==> src/rtl/load_store_unit.sv <==
// Data-memory initiator: one load/store at a time, byte-enabled word bus,
// extended load results, word-crossing accesses split into two beats.
module load_store_unit #(
  parameter int SIZE = 32
) (
  input  logic            clk,
  input  logic            rst,
  input  logic            req_valid,
  output logic            req_ready,
  input  logic            req_write,
  input  logic [1:0]      req_size,
  input  logic            req_unsigned,
  input  logic [SIZE-1:0] req_addr,
  input  logic [SIZE-1:0] req_wdata,
  output logic            resp_valid,
  output logic [SIZE-1:0] resp_rdata,
  output logic            resp_error,
  output logic            mem_req,
  output logic            mem_we,
  output logic [SIZE-1:0] mem_addr,
  output logic [3:0]      mem_be,
  output logic [SIZE-1:0] mem_wdata,
  input  logic            mem_ack,
  input  logic [SIZE-1:0] mem_rdata
);

  typedef enum logic [1:0] {IDLE, BEAT0, BEAT1, RESP} state_t;

  state_t            state_q;
  logic              write_q;
  logic [1:0]        size_q;
  logic              uns_q;
  logic [1:0]        off_q;
  logic              split_q;
  logic [3:0]        be_hi_q;
  logic [SIZE-1:0]   wdata_q;
  logic [SIZE-1:0]   rd0_q;

  logic              mem_req_q;
  logic              mem_we_q;
  logic [SIZE-1:0]   mem_addr_q;
  logic [3:0]        mem_be_q;
  logic [SIZE-1:0]   mem_wdata_q;
  logic              resp_valid_q;
  logic [SIZE-1:0]   resp_rdata_q;
  logic              resp_error_q;

  logic [3:0]        in_mask;
  logic [2:0]        in_nb;
  logic [7:0]        in_be8;
  logic              in_split;
  logic [5:0]        hi_sh;

  always_comb begin
    in_mask = 4'b1111;
    in_nb   = 3'd4;
    unique case (req_size)
      2'b00: begin
        in_mask = 4'b0001;
        in_nb   = 3'd1;
      end
      2'b01: begin
        in_mask = 4'b0011;
        in_nb   = 3'd2;
      end
      default: ;
    endcase
    in_be8   = {4'b0000, in_mask} << req_addr[1:0];
    in_split = ({1'b0, req_addr[1:0]} + in_nb) > 3'd4;
  end

  // Second beat carries the bytes that spilled past the word boundary.
  assign hi_sh = {3'd4 - {1'b0, off_q}, 3'b000};

  function automatic logic [SIZE-1:0] merge(
    input logic [SIZE-1:0] lo,
    input logic [SIZE-1:0] hi
  );
    logic [SIZE-1:0] raw;
    logic [SIZE-1:0] res;
    raw = SIZE'({hi, lo} >> {off_q, 3'b000});
    unique case (size_q)
      2'b00:   res = {{24{~uns_q & raw[7]}}, raw[7:0]};
      2'b01:   res = {{16{~uns_q & raw[15]}}, raw[15:0]};
      default: res = raw;
    endcase
    if (write_q) res = '0;
    return res;
  endfunction

  always_ff @(posedge clk or posedge rst) begin
    if (rst) begin
      state_q      <= IDLE;
      write_q      <= 1'b0;
      size_q       <= 2'b00;
      uns_q        <= 1'b0;
      off_q        <= 2'b00;
      split_q      <= 1'b0;
      be_hi_q      <= 4'b0000;
      wdata_q      <= '0;
      rd0_q        <= '0;
      mem_req_q    <= 1'b0;
      mem_we_q     <= 1'b0;
      mem_addr_q   <= '0;
      mem_be_q     <= 4'b0000;
      mem_wdata_q  <= '0;
      resp_valid_q <= 1'b0;
      resp_rdata_q <= '0;
      resp_error_q <= 1'b0;
    end else begin
      unique case (state_q)
        IDLE: begin
          if (req_valid) begin
            write_q <= req_write;
            size_q  <= req_size;
            uns_q   <= req_unsigned;
            off_q   <= req_addr[1:0];
            split_q <= in_split;
            be_hi_q <= in_be8[7:4];
            wdata_q <= req_wdata;
            if (req_size == 2'b11) begin
              state_q      <= RESP;
              resp_valid_q <= 1'b1;
              resp_error_q <= 1'b1;
              resp_rdata_q <= '0;
            end else begin
              state_q     <= BEAT0;
              mem_req_q   <= 1'b1;
              mem_we_q    <= req_write;
              mem_addr_q  <= {req_addr[SIZE-1:2], 2'b00};
              mem_be_q    <= in_be8[3:0];
              mem_wdata_q <= req_wdata << {req_addr[1:0], 3'b000};
            end
          end
        end
        BEAT0: begin
          if (mem_ack) begin
            rd0_q     <= mem_rdata;
            mem_req_q <= 1'b0;
            if (split_q) begin
              state_q     <= BEAT1;
              mem_addr_q  <= mem_addr_q + SIZE'(4);
              mem_be_q    <= be_hi_q;
              mem_wdata_q <= wdata_q >> hi_sh;
            end else begin
              state_q      <= RESP;
              resp_valid_q <= 1'b1;
              resp_error_q <= 1'b0;
              resp_rdata_q <= merge(mem_rdata, '0);
            end
          end
        end
        BEAT1: begin
          // First BEAT1 cycle is the mandatory low gap on mem_req.
          if (!mem_req_q) begin
            mem_req_q <= 1'b1;
          end else if (mem_ack) begin
            mem_req_q    <= 1'b0;
            state_q      <= RESP;
            resp_valid_q <= 1'b1;
            resp_error_q <= 1'b0;
            resp_rdata_q <= merge(rd0_q, mem_rdata);
          end
        end
        RESP: begin
          state_q      <= IDLE;
          resp_valid_q <= 1'b0;
          resp_error_q <= 1'b0;
          resp_rdata_q <= '0;
        end
      endcase
    end
  end

  assign req_ready  = (state_q == IDLE) && !rst;
  assign resp_valid = resp_valid_q;
  assign resp_rdata = resp_rdata_q;
  assign resp_error = resp_error_q;
  assign mem_req    = mem_req_q;
  assign mem_we     = mem_we_q;
  assign mem_addr   = mem_addr_q;
  assign mem_be     = mem_be_q;
  assign mem_wdata  = mem_wdata_q;

endmodule
==> config.mk <==
export PLATFORM = ihp-sg13g2
export DESIGN_NAME = load_store_unit
export DESIGN_NICKNAME = d
export VERILOG_FILES = /design/src/rtl/load_store_unit.sv
export SDC_FILE = /design/constraint.sdc
export NUM_CORES = 1
export LEC_CHECK = 0
export BUFFER_PORTS_ARGS = -buffer_cell sg13g2_buf_2
export CAP_MARGIN = 5
export CORE_MARGIN = 20
export CORE_UTILIZATION = 40
export DETAILED_ROUTE_END_ITERATION = 8
export REMOVE_ABC_BUFFERS = 1
export SYNTH_ARGS = -nofsm -noshare
export SYNTH_HDL_FRONTEND = slang
export SYNTH_SLANG_ARGS = --single-unit
==> constraint.sdc <==
create_clock -name clk -period 4.8 [get_ports clk]
set_clock_uncertainty 0.05 [all_clocks]
set_input_delay 0.96 -clock clk [delete_from_list [all_inputs] [get_ports clk]]
set_output_delay 0.96 -clock clk [all_outputs]
set_load 0.01 [all_outputs]
Word-level counts from Yosys, hierarchy flattened
Cells that the tools add are included.

storage, ports and cells
  logic and storage cells = 112
  register bits after elaboration = 181

operators by class
  equal/unequal tests = 14
  bitwise gates (word level) = 6
  muxes and demuxes = 52
  magnitude comparators = 1
  add/subtract/negate cells = 3
  shifts and indexed selects = 5
  reductions and logical operators = 14

operator list
  cell                     number
  $mux W32                 16
  $pmux W32 S2             4
  $pmux W32 S4             1
  $shr A64 B5 Y32          1
  $add A32 B3 Y32 const B  1
  $shl A32 B5 Y32          1
  $shr A32 B5 Y32          1
  $shr A32 B6 Y32          1
  $mux W4                  4
  $ne A2 B2 Y1 const B     8
  $pmux W4 S2              2
  $mux W1                  15
  $mux W2                  5
  $pmux W1 S4              2
  $pmux W2 S4              1
  $reduce_and A4 Y1        2
  $shl A4 B2 Y8            1
  $eq A2 B1 Y1 const B     3
  $eq A2 B2 Y1 const B     3
  $logic_not A2 Y1         3
  $pmux W3 S2              1
  $reduce_and A6 Y1        1
  $reduce_and A5 Y1        1
  $and A1 B1 Y1            4
  11 further kinds         13

Depth between registers and ports, before layout
Gate-level depths: netlist (run 1).

  depth in word-level cells = 7
  mapped depth = 9
  mapped depth without buffers = 5

Worst setup path before layout (run 1)
OpenSTA, ideal clock, no wires.

  kind = input-to-output
  start = input rst
  end = output req_ready
  stages on the path = 1
  setup slack = 2.701 ns
  arrival = 1.089 ns
  data required time = 3.790 ns
  path through = nor3_1

on the way
  word-level cells in the longest chain between the ends = 2

ends and longest elaborated chain
  element              line  source
  from (decl)          7     input logic rst,
  $logic_not A1 Y1     175   assign req_ready = (state_q == IDLE) && !rst;
  $logic_and A1 B1 Y1  175
  to (decl)            9     output logic req_ready,

No other way between the ends.

Worst setup path in the final report (run 1)
  start = input req_size[0]
  end = register mem_addr_q[20] (netlist: mem_addr[20])

on the way
  word-level cells in the longest chain between the ends = 3

ends and longest elaborated chain
  element                      line  source
  from (decl)                  11    input logic [1:0] req_size,
  $eq A2 B2 Y1                 121   if (req_size == 2'b11) begin
  $ne A2 B2 Y1 (no line)       -
  $reduce_and A5 Y1 (no line)  -
  to (signal assigned)         130   mem_addr_q <= {req_addr[SIZE-1:2], 2'b00};
  to (signal assigned)         142   mem_addr_q <= mem_addr_q + SIZE'(4);
  to (decl)                    41    logic [SIZE-1:0] mem_addr_q;

No other way between the ends.
A chain may end at the register's enable or synchronous reset.

==> results of run 1 <==
## cell type report
type	instances	area [µm²]
flip-flops and latches	169	8280
inverters	36	196
fillers	2594	22700
clock buffers	49	1500
tie cells	2	14.5
clock inverters	9	49.0
multi-input cells	762	8470
repair buffers	343	2860
## per-stage QoR
step | power, µW | hold slack [ns] | cells | cell area, µm² | setup slack [ns]
after detailed placement | 5430 | 0.225 | 1312 | 19800 | 2.11
after CTS | 6920 | 0.232 | 1370 | 21400 | 2.51
after global routing | 7270 | 0.245 | 1370 | 21400 | 2.36
final | 6900 | 0.232 | 1370 | 21400 | 2.46
after global placement | 5380 | 0.222 | 1312 | 19800 | 2.19
after floorplan | 4620 | 0.213 | 969 | 17000 | 0.709
## worst min-delay path by stage
stage / from / to / slack (ns) / cells after the start
2_1_floorplan: be_hi_q[1] / be_hi_q[1] / 0.21 / 2
3_3_place_gp: mem_wdata[22] / mem_wdata[22] / 0.22 / 2
3_5_place_dp: mem_wdata[22] / mem_wdata[22] / 0.23 / 2
4_1_cts: mem_wdata[22] / mem_wdata[22] / 0.23 / 2
5_1_grt: mem_wdata[22] / mem_wdata[22] / 0.24 / 2
6_report: mem_wdata[22] / mem_wdata[22] / 0.23 / 2
## where the power goes
part	internal, µW	switching (µW)	total (µW)
Clock	994	481	1480
Combinational	1060	1240	2300
Sequential	2790	330	3120
Total	4850	2050	6900
## kinds of logic (layout without fill, tap and decap cells)
group	after synthesis	count (layout)	share of synthesized area
and+or+nand+nor	317	317	0.156
AOI/OAI and AO/OA	302	302	0.165
DFF	169	169	0.459
muxes	143	143	0.148
buffers and inverters	142	437	0.0721
other	1	2	0.000402
## cells in the final DEF (no fill, tap or decap), drive strengths merged
master,n
nand4,13
nor2,34
dfrbpq,169
mux4,4
buf,392
nand3b,5
a221oi,10
and2,8
o21ai,130
nor2b,42
nor4,8
or2,5
inv,45
or4,2
tielo,2
nand2b,5
mux2,139
and4,2
nand3,54
a22oi,87
nand2,110
or3,2
and3,6
a21oi,65
nor3,21
a21o,10
## worst max-delay path: stages
cell and delay (ns):
buf_2 0.08, nand2_1 0.06, nand3_1 0.25, buf_1 0.21, nand2_1 0.09, buf_1 0.17
buf_1 0.18, buf_1 0.19, buf_1 0.19, o21ai_1 0.07, a22oi_1 0.09
## synth_stat cells, types with 33 or more instances
cell type	count	area share
a21oi_1	65	0.033
a22oi_1	87	0.052
buf_1	52	0.021
buf_2	35	0.018
dfrbpq_1	169	0.46
inv_1	36	0.011
mux2_1	139	0.14
nand2_1	110	0.044
nand3_1	54	0.027
nor2_1	33	0.013
nor2b_1	39	0.020
o21ai_1	130	0.065
## flip-flops by register name, summed over array words and instances (netlist names), 2 cells and up
name	count
be_hi_q	3
mem_addr	30
mem_be	4
mem_wdata	32
off_q	2
rd0_q	32
resp_rdata	32
size_q	2
state_q	2
wdata_q	24
## routing by layer
| layer | GRT usage | share of wire |
|---|---|---|
| Metal5 | 0 | 0.00070 |
| Metal4 | 0 | 0.026 |
| Metal3 | 0.145 | 0.44 |
| Metal2 | 0.226 | 0.53 |
==> reports/metrics.yaml, run 1 <==
outcome:
  status: "finished with violations"
  failed_checks: "max-fanout violations"
setup_path:
  rr_endpoint: "mem_addr[20]"
  crit_arrival_ns: 2.53
  r2r_cells: 10
  rrSetupSlack_ns: 2.73
  r2r_start: "state_q[1]"
  cp-endpoint: "mem_addr[20]"
  critPathKind: "in -> reg"
  crit_fanout: 8
  worstPathRequired_ns: 5.00
  end_kind: "register"
  startpoint: "req_size[0]"
  worst_setup_path_start_kind: "input port"
timing:
  worst_pin_slew_ns: 0.373
  setup_tns_ns: 0
  setup_viol_count_final: 0
  fin_crit_ns: 2.34
  max_clock_freq_mhz: 428
  rsz0062_at_grt: "false"
  finalHoldViolCount: 0
  fin_crit_sh: 0.487
  drv_fanout: 1
  drv_slew: 0
  max_slew_margin: 0.851
clocking:
  insertion_delay_ns: 0.38
  cts_buffer_depth: 3
  cts_tree: "built"
  ctsHoldBuffers: 0
  cts.reportedPaths.clkPinSlew_ns: 0.02
  cts_made_buffers: 49
  cts_resized: 0
  htree_levels: 5
  postCtsSetupBuffers: 0
  clock_sinks: 169
  root_buffer: "buf_8"
placed_design:
  io_buffers: 206
  routabilityCongestion: 0.543
  post-dp-hpwl_mm: 35.0
die:
  num_tap_cells: 0
  initial_core_util: 0.409
  die_area_um2: 63700
  rows: 55
  io_pins: 209
  die_w_um: 252
  fp.coreArea_um2: 44100
  die_h_um: 252
drt:
  drc: 0
  vias: 8954
  detail-route-antenna-nets: 0
  metal3WireLength_mm: 19.7
  wl_metal2_mm: 23.6
  wl_metal4_mm: 1.15
  routed_wl_mm: 44.4
  firstDrtPassIters: 4
  first_iter_violations: 532
  viasPerCell: 6.54
  wire_per_inst_um: 32.4
cells_and_area:
  area_growth_pct: 18.4
  antenna_cells: 0
  drive_gt1_frac: 0.196
  layout.nets: 1467
  finish.utilization: 0.485
pwr:
  leakage_uw: 1.55
  power.density_nw_per_um2: 323
  ir_drop_mv: 4.66
hold_path:
  hp-class: "reg -> reg"
global_route:
  grt_first_pass_wirelength_mm: 67.6
  grt_max_degree: 17
  antenna_found_initial: 0
  grt_pass1_vias: 9359
  grt.total_usage: 0.0906
  grt.overflow.total: 0
synthesis:
  ys_types: 34
  yosysSeqAreaShare: 0.459
  syn-cell-area_um2: 18100
  syn_avg_cell_area_um2: 16.8
  yosys_warnings: 1
  synth_seq_cells: 169
  synth_ff_type: "dfrbpq_1"
  syn_inst: 1074
flow_run:
  maxCapViolCount: 0
Note: power is estimated with default switching activity, not from simulation.
==> inputs of run 2 (changes only) <==
==> constraint.sdc (replaced) <==
create_clock -name clk -period 2.34 [get_ports clk]
set_clock_uncertainty 0.05 [all_clocks]
set_input_delay 0.468 -clock clk [delete_from_list [all_inputs] [get_ports clk]]
set_output_delay 0.468 -clock clk [all_outputs]
set_load 0.01 [all_outputs]
==> run 2 against run 1 <==
Against the previous run:
- the run still ends with max-fanout violations unresolved
- cell count is 1.1% higher
- largest cell class unchanged
- critical path type is now reg -> reg
- non-clock buffer count is 15 higher
- combinational power is 110% higher
- utilization is 0.34 points higher
==> reports/metrics.yaml, run 2 (synthesized netlist as in run 1, its figures left out) <==
die:
  io_pins: 209  # unchanged
  die_area_um2: 63700  # unchanged
  num_tap_cells: 0  # unchanged
  fp.coreArea_um2: 44100  # unchanged
  rows: 55  # unchanged
  die_w_um: 252  # unchanged
  die_h_um: 252  # unchanged
  initial_core_util: 0.409  # unchanged
drt:
  detail-route-antenna-nets: 0  # unchanged
  first_iter_violations: 642  # was 532
  wire_per_inst_um: 32.3  # was 32.4 µm
  viasPerCell: 6.60  # was 6.54
  drc: 0  # unchanged
  vias: 9139  # was 8954
  firstDrtPassIters: 4  # unchanged
  routed_wl_mm: 44.7  # was 44.4 mm
setup_path:
  path_cells: "nor2b_2 > buf_1 > buf_1 > buf_1 > buf_1 > nand3_1 > o21ai_1 > nand2_1 > nand2_1"  # was buf_2 > nand2_1 > nand3_1 > buf_1 > nand2_1 > buf_1 > buf_1 > buf_1 > buf_1 > o21ai_1 > a22oi_1
  end_kind: "register"  # unchanged
  rr_endpoint: "mem_addr[4]"  # was mem_addr[20]
  slowest_stage: "dfrbpq_1"  # was nand3_1
  worst_setup_path_start_kind: "register"  # was input port
  worst_path_most_repeated_cell: "buf_1"  # unchanged
  worstPathRequired_ns: 2.56  # was 5.00 ns
  max_stage_delay_ns: 0.23  # was 0.25 ns
  crit_arrival_ns: 1.96  # was 2.53 ns
  r2r_cells: 9  # was 10
  critPathKind: "reg -> reg"  # was in -> reg
  crit_fanout: 8  # unchanged
  r2r_start: "state_q[0]"  # was state_q[1]
  rrSetupSlack_ns: 0.59  # was 2.73 ns
cells_and_area:
  antenna_cells: 0  # unchanged
  multiInputGateArea_um2: 8470  # unchanged
  layout.nets: 1482  # was 1467
  area_growth_pct: 19.2  # was 18.4%
  final_common_cell: "buf_2"  # unchanged
  seq_area_um2: 8280  # unchanged
  n_fill_cell: 2581  # was 2594
  drive_gt1_frac: 0.205  # was 0.196
  instances_no_fill: 1385  # was 1370
  mostFrequentLayoutCells: "buf_2 (220), dfrbpq_1 (169), mux2_1 (139), buf_1 (136), o21ai_1 (130)"  # was buf_2 (206), dfrbpq_1 (169), mux2_1 (139), buf_1 (137), o21ai_1 (130)
outcome:
  status: "finished with violations"  # unchanged
  failed_checks: "max-fanout violations"  # unchanged
global_route:
  grt_max_degree: 17  # unchanged
  grt.total_usage: 0.0910  # was 0.0906
  antenna_found_initial: 0  # unchanged
  grt.overflow.total: 0  # unchanged
  grt_pass1_vias: 9329  # was 9359
  grt_first_pass_wirelength_mm: 67.6  # about the same
clocking:
  ctsHoldBuffers: 0  # unchanged
  cts_made_buffers: 49  # unchanged
  htree_levels: 5  # unchanged
  cts_resized: 0  # unchanged
  cts_buffer_depth: 3  # unchanged
  insertion_delay_ns: 0.38  # about the same
  root_buffer: "buf_8"  # unchanged
  cts.reportedPaths.clkPinSlew_ns: 0.03  # was 0.02 ns
  cts_tree: "built"  # unchanged
  clock_sinks: 169  # unchanged
  postCtsSetupBuffers: 0  # unchanged
timing:
  rsz0062_at_grt: "false"  # unchanged
  max_clock_freq_mhz: 572
  fin_crit_ns: 1.75
  whs_ns: 0.221  # was 0.232 ns
  finalHoldViolCount: 0  # unchanged
  max_slew_margin: 0.837  # was 0.851
  worst_pin_slew_ns: 0.408  # was 0.373 ns
  fin_crit_sh: 0.747
  setup_viol_count_final: 0  # unchanged
  post-route-worst-setup-slack_ns: 0.592  # was 2.46 ns
  drv_fanout: 1  # unchanged
  drv_slew: 0  # unchanged
  setup_tns_ns: 0  # unchanged
hold_path:
  hold_path.startpoint: "req_addr[22]"  # was mem_wdata[22]
  hp-class: "in -> reg"  # was reg -> reg
  hold_end: "mem_addr[22]"  # was mem_wdata[22]
  holdPathStages: 3  # was 2
pwr:
  leakage_uw: 1.55  # about the same
  power_uw: 14200  # was 6900 µW
  power.density_nw_per_um2: 659  # was 323 nW/µm²
  ir_drop_mv: 8.83  # was 4.66 mV
flow_run:
  maxCapViolCount: 0  # unchanged
placed_design:
  dpl.cell_count: 1327  # was 1312
  place_ws_ns: 0.484  # was 2.11 ns
  io_buffers: 206  # unchanged
  post-dp-hpwl_mm: 35.3  # was 35.0 mm
  routabilityCongestion: 0.543  # about the same
-- run 2: per-stage QoR --
| stage | cell area [µm²] | utilization |
|---|---|---|
| 3_3_place_gp | 20000 | 0.453 |
| 3_5_place_dp | 20000 | 0.453 |
| 2_1_floorplan | 17000 | - |
| 5_1_grt | 21500 | 0.488 |
| 4_1_cts | 21500 | 0.488 |
| 6_report | 21500 | 0.488 |
-- run 2: power breakdown --
group / total [µW] / internal (µW) / switching [µW]
sequential: 6410 / 5730 / 683
clock: 3030 / 2040 / 992
combinational: 4750 / 2210 / 2540
-- run 2: how the worst max path moves through the flow --
stage | cells past startpoint | endpoint | startpoint | slack [ns]
2_1_floorplan | 1 | be_hi_q[0] | rst | -1.26
6_report | 9 | mem_addr[4] | state_q[0] | 0.59
3_3_place_gp | 10 | mem_addr[6] | req_size[0] | 0.54
3_5_place_dp | 10 | mem_addr[6] | req_size[0] | 0.48
5_1_grt | 9 | mem_addr[4] | state_q[0] | 0.46
4_1_cts | 9 | mem_addr[4] | state_q[0] | 0.58
-- run 2: cell type report --
class                           instances  share of cell area
Inverter                               36             0.00910
Timing Repair Buffer                  358               0.140
Sequential cell                       169               0.385
Tie cell                                2            0.000674
Clock buffer                           49              0.0699
Clock inverter                          9             0.00228
Multi-Input combinational cell        762               0.394
-- run 2: critical path, delay by kind of cell (launching register included) --
family / cells / cell delay [ns]
compound gates: 1 / 0.12
buf+inv: 4 / 0.78
flops: 1 / 0.23
simple gates: 4 / 0.46
-- run 2: per-layer routing --
layer,GRT usage,vias up,routed length [µm]
Metal5,0,-,13
Metal4,0.00108,2,1190
Metal3,0.144,246,19900
Metal2,0.228,4294,23600
Metal1,-,4597,-
==> inputs of run 3 (changes only) <==
==> constraint.sdc (replaced) <==
create_clock -name clk -period 1.4 [get_ports clk]
set_clock_uncertainty 0.05 [all_clocks]
set_input_delay 0.28 -clock clk [delete_from_list [all_inputs] [get_ports clk]]
set_output_delay 0.28 -clock clk [all_outputs]
set_load 0.01 [all_outputs]
==> run 3 against run 2 <==
Against the previous run:
- the run still ends with max-fanout violations unresolved
- die area unchanged
- flip-flop and latch count unchanged
- fmax is 31% higher
- worst hold slack lost 0.18 ns
- highest routed layer unchanged
- cell count increased by 6.0%
- critical path type unchanged
- first-iteration DRC count fell by 25%
==> reports/metrics.yaml, run 3 (synthesized netlist as in run 1, its figures left out) <==
outcome:
  status: "finished with violations"  # unchanged
  failed_checks: "max-fanout violations"  # unchanged
setup_path:
  crit_arrival_ns: 1.54  # was 1.96 ns
  end_kind: "register"  # unchanged
  critPathKind: "reg -> reg"  # unchanged
  worstPathRequired_ns: 1.60  # was 2.56 ns
  crit_fanout: 6  # was 8
  worst_setup_path_start_kind: "register"  # unchanged
cells_and_area:
  final_area_um2: 22600  # was 21500 µm²
  antenna_cells: 0  # unchanged
  mostFrequentLayoutCells: "buf_2 (248), dfrbpq_1 (167), buf_1 (158), mux2_1 (139), o21ai_1 (130)"  # was buf_2 (220), dfrbpq_1 (169), mux2_1 (139), buf_1 (136), o21ai_1 (130)
  instances_no_fill: 1468  # was 1385
  layout.nets: 1565  # was 1482
  area_growth_pct: 25.3  # was 19.2%
  final_common_cell: "buf_2"  # unchanged
  n_fill_cell: 2563  # was 2581
  drive_gt1_frac: 0.240  # was 0.205
  finish.utilization: 0.513  # was 0.488
global_route:
  grt.total_usage: 0.0923  # was 0.0910
  antenna_found_initial: 0  # unchanged
  grt_first_pass_wirelength_mm: 69.2  # was 67.6 mm
  grt_max_degree: 17  # unchanged
  grt.overflow.total: 0  # unchanged
  grt_pass1_vias: 9743  # was 9329
clocking:
  insertion_delay_ns: 0.37  # was 0.38 ns
  clock_sinks: 169  # unchanged
  root_buffer: "buf_8"  # unchanged
  cts_buffer_depth: 3  # unchanged
  cts_made_buffers: 49  # unchanged
  cts.reportedPaths.clkPinSlew_ns: 0.03  # about the same
  htree_levels: 5  # unchanged
  cts_tree: "built"  # unchanged
placed_design:
  post-dp-hpwl_mm: 35.9  # was 35.3 mm
  io_buffers: 206  # unchanged
  dpl.cell_count: 1401  # was 1327
  routabilityCongestion: 0.546  # was 0.543
  place_area_um2: 20900  # was 20000 µm²
  place_ws_ns: 0.0344  # was 0.484 ns
timing:
  max_clock_freq_mhz: 752  # was 572 MHz
  finalHoldViolCount: 0  # unchanged
  setup_viol_count_final: 0  # unchanged
  fin_crit_sh: 0.950  # was 0.747
  drv_fanout: 1  # unchanged
  whs_ns: 0.0458  # was 0.221 ns
  drv_slew: 0  # unchanged
  post-route-worst-setup-slack_ns: 0.0696  # was 0.592 ns
  max_slew_margin: 0.882  # was 0.837
  fin_crit_ns: 1.33  # was 1.75 ns
  worst_pin_slew_ns: 0.295  # was 0.408 ns
flow_run:
  maxCapViolCount: 0  # unchanged
drt:
  wire_per_inst_um: 30.9  # was 32.3 µm
  detail-route-antenna-nets: 0  # unchanged
  drc: 0  # unchanged
  viasPerCell: 6.44  # was 6.60
  firstDrtPassIters: 5  # was 4
  first_iter_violations: 482  # was 642
  routed_wl_mm: 45.3  # was 44.7 mm
  vias: 9460  # was 9139
pwr:
  leakage_uw: 1.49  # was 1.55 µW
  power.density_nw_per_um2: 1080  # was 659 nW/µm²
  ir_drop_mv: 27.4  # was 8.83 mV
die:
  num_tap_cells: 0  # unchanged
  fp.coreArea_um2: 44100  # unchanged
  die_w_um: 252  # unchanged
  io_pins: 209  # unchanged
  die_area_um2: 63700  # unchanged
  initial_core_util: 0.409  # unchanged
  die_h_um: 252  # unchanged
  rows: 55  # unchanged
hold_path:
  hp-class: "in -> reg"  # unchanged
## run 3: cell types whose count changed in the layout (fill, tap and decap cells not counted), moves of 13 or more
cell	previous run	this run
buf_4	2	15
buf_1	136	158
buf_8	33	52
buf_2	220	248
## run 3: area by class of cell
cell class / instances / area (µm²) / share of cell area
Tie cell: 2 / 14.5 / 0.000641
Timing Repair Buffer: 441 / 4080 / 0.180
Inverter: 36 / 196 / 0.00866
Multi-Input combinational cell: 762 / 8510 / 0.376
Sequential cell: 169 / 8280 / 0.366
Clock buffer: 49 / 1500 / 0.0665
Clock inverter: 9 / 49.0 / 0.00216
## run 3: worst paths after layout
| kind | startpoint | to | slack (ns) | cells after the start |
|---|---|---|---|---|
| worst min register to register | mem_wdata[6] | mem_wdata[6] | 0.23 | 2 |
| worst max register to register | state_q[1] | mem_addr[31] | 0.07 | 9 |
| worst min-delay path | req_addr[22] | mem_addr[22] | 0.05 | 3 |
| min in group asynchronous | rst | resp_rdata[13] | 0.37 | 3 |
| max in group asynchronous | rst | rd0_q[20] | 0.60 | 4 |
| worst max-delay path | state_q[1] | mem_addr[31] | 0.07 | 9 |
## run 3: power by group
part           switching, µW  internal (µW)
combinational           4510           4250
sequential              1040           9580
clock                   1670           3410
## run 3: layer usage
layer | GRT usage | vias to the layer above | wire length, µm | share of wire
Metal1 | - | 4778 | - | -
Metal2 | 0.231 | 4404 | 23900 | 0.53
Metal3 | 0.146 | 271 | 19800 | 0.44
Metal4 | 0.00108 | 7 | 1550 | 0.034
Metal5 | 0 | - | 36 | 0.00079
## run 3: through the flow
step	TNS [ns]	power [µW]
after floorplan	-465.22	15800
after global placement	0	19100
after detailed placement	0	19300
after CTS	0	24400
after global routing	-0.0758	25800
final	0	24500
## run 3: critical path, cell delays in order (launching register included)
cell,delay (ns)
dfrbpq_2,0.20
buf_2,0.10
nor2_1,0.10
nand3_1,0.12
buf_1,0.11
buf_1,0.12
buf_1,0.14
a21oi_1,0.08
a21o_1,0.12
nand3_1,0.07
## run 3: timing repair
action | 4_1_cts | 5_1_grt
gates resized for setup | 0 | 28
setup buffers | 0 | 8
hold buffers | 0 | 1
endpoints found under the setup margin | 0 | 86
hold endpoints to repair | 0 | 1
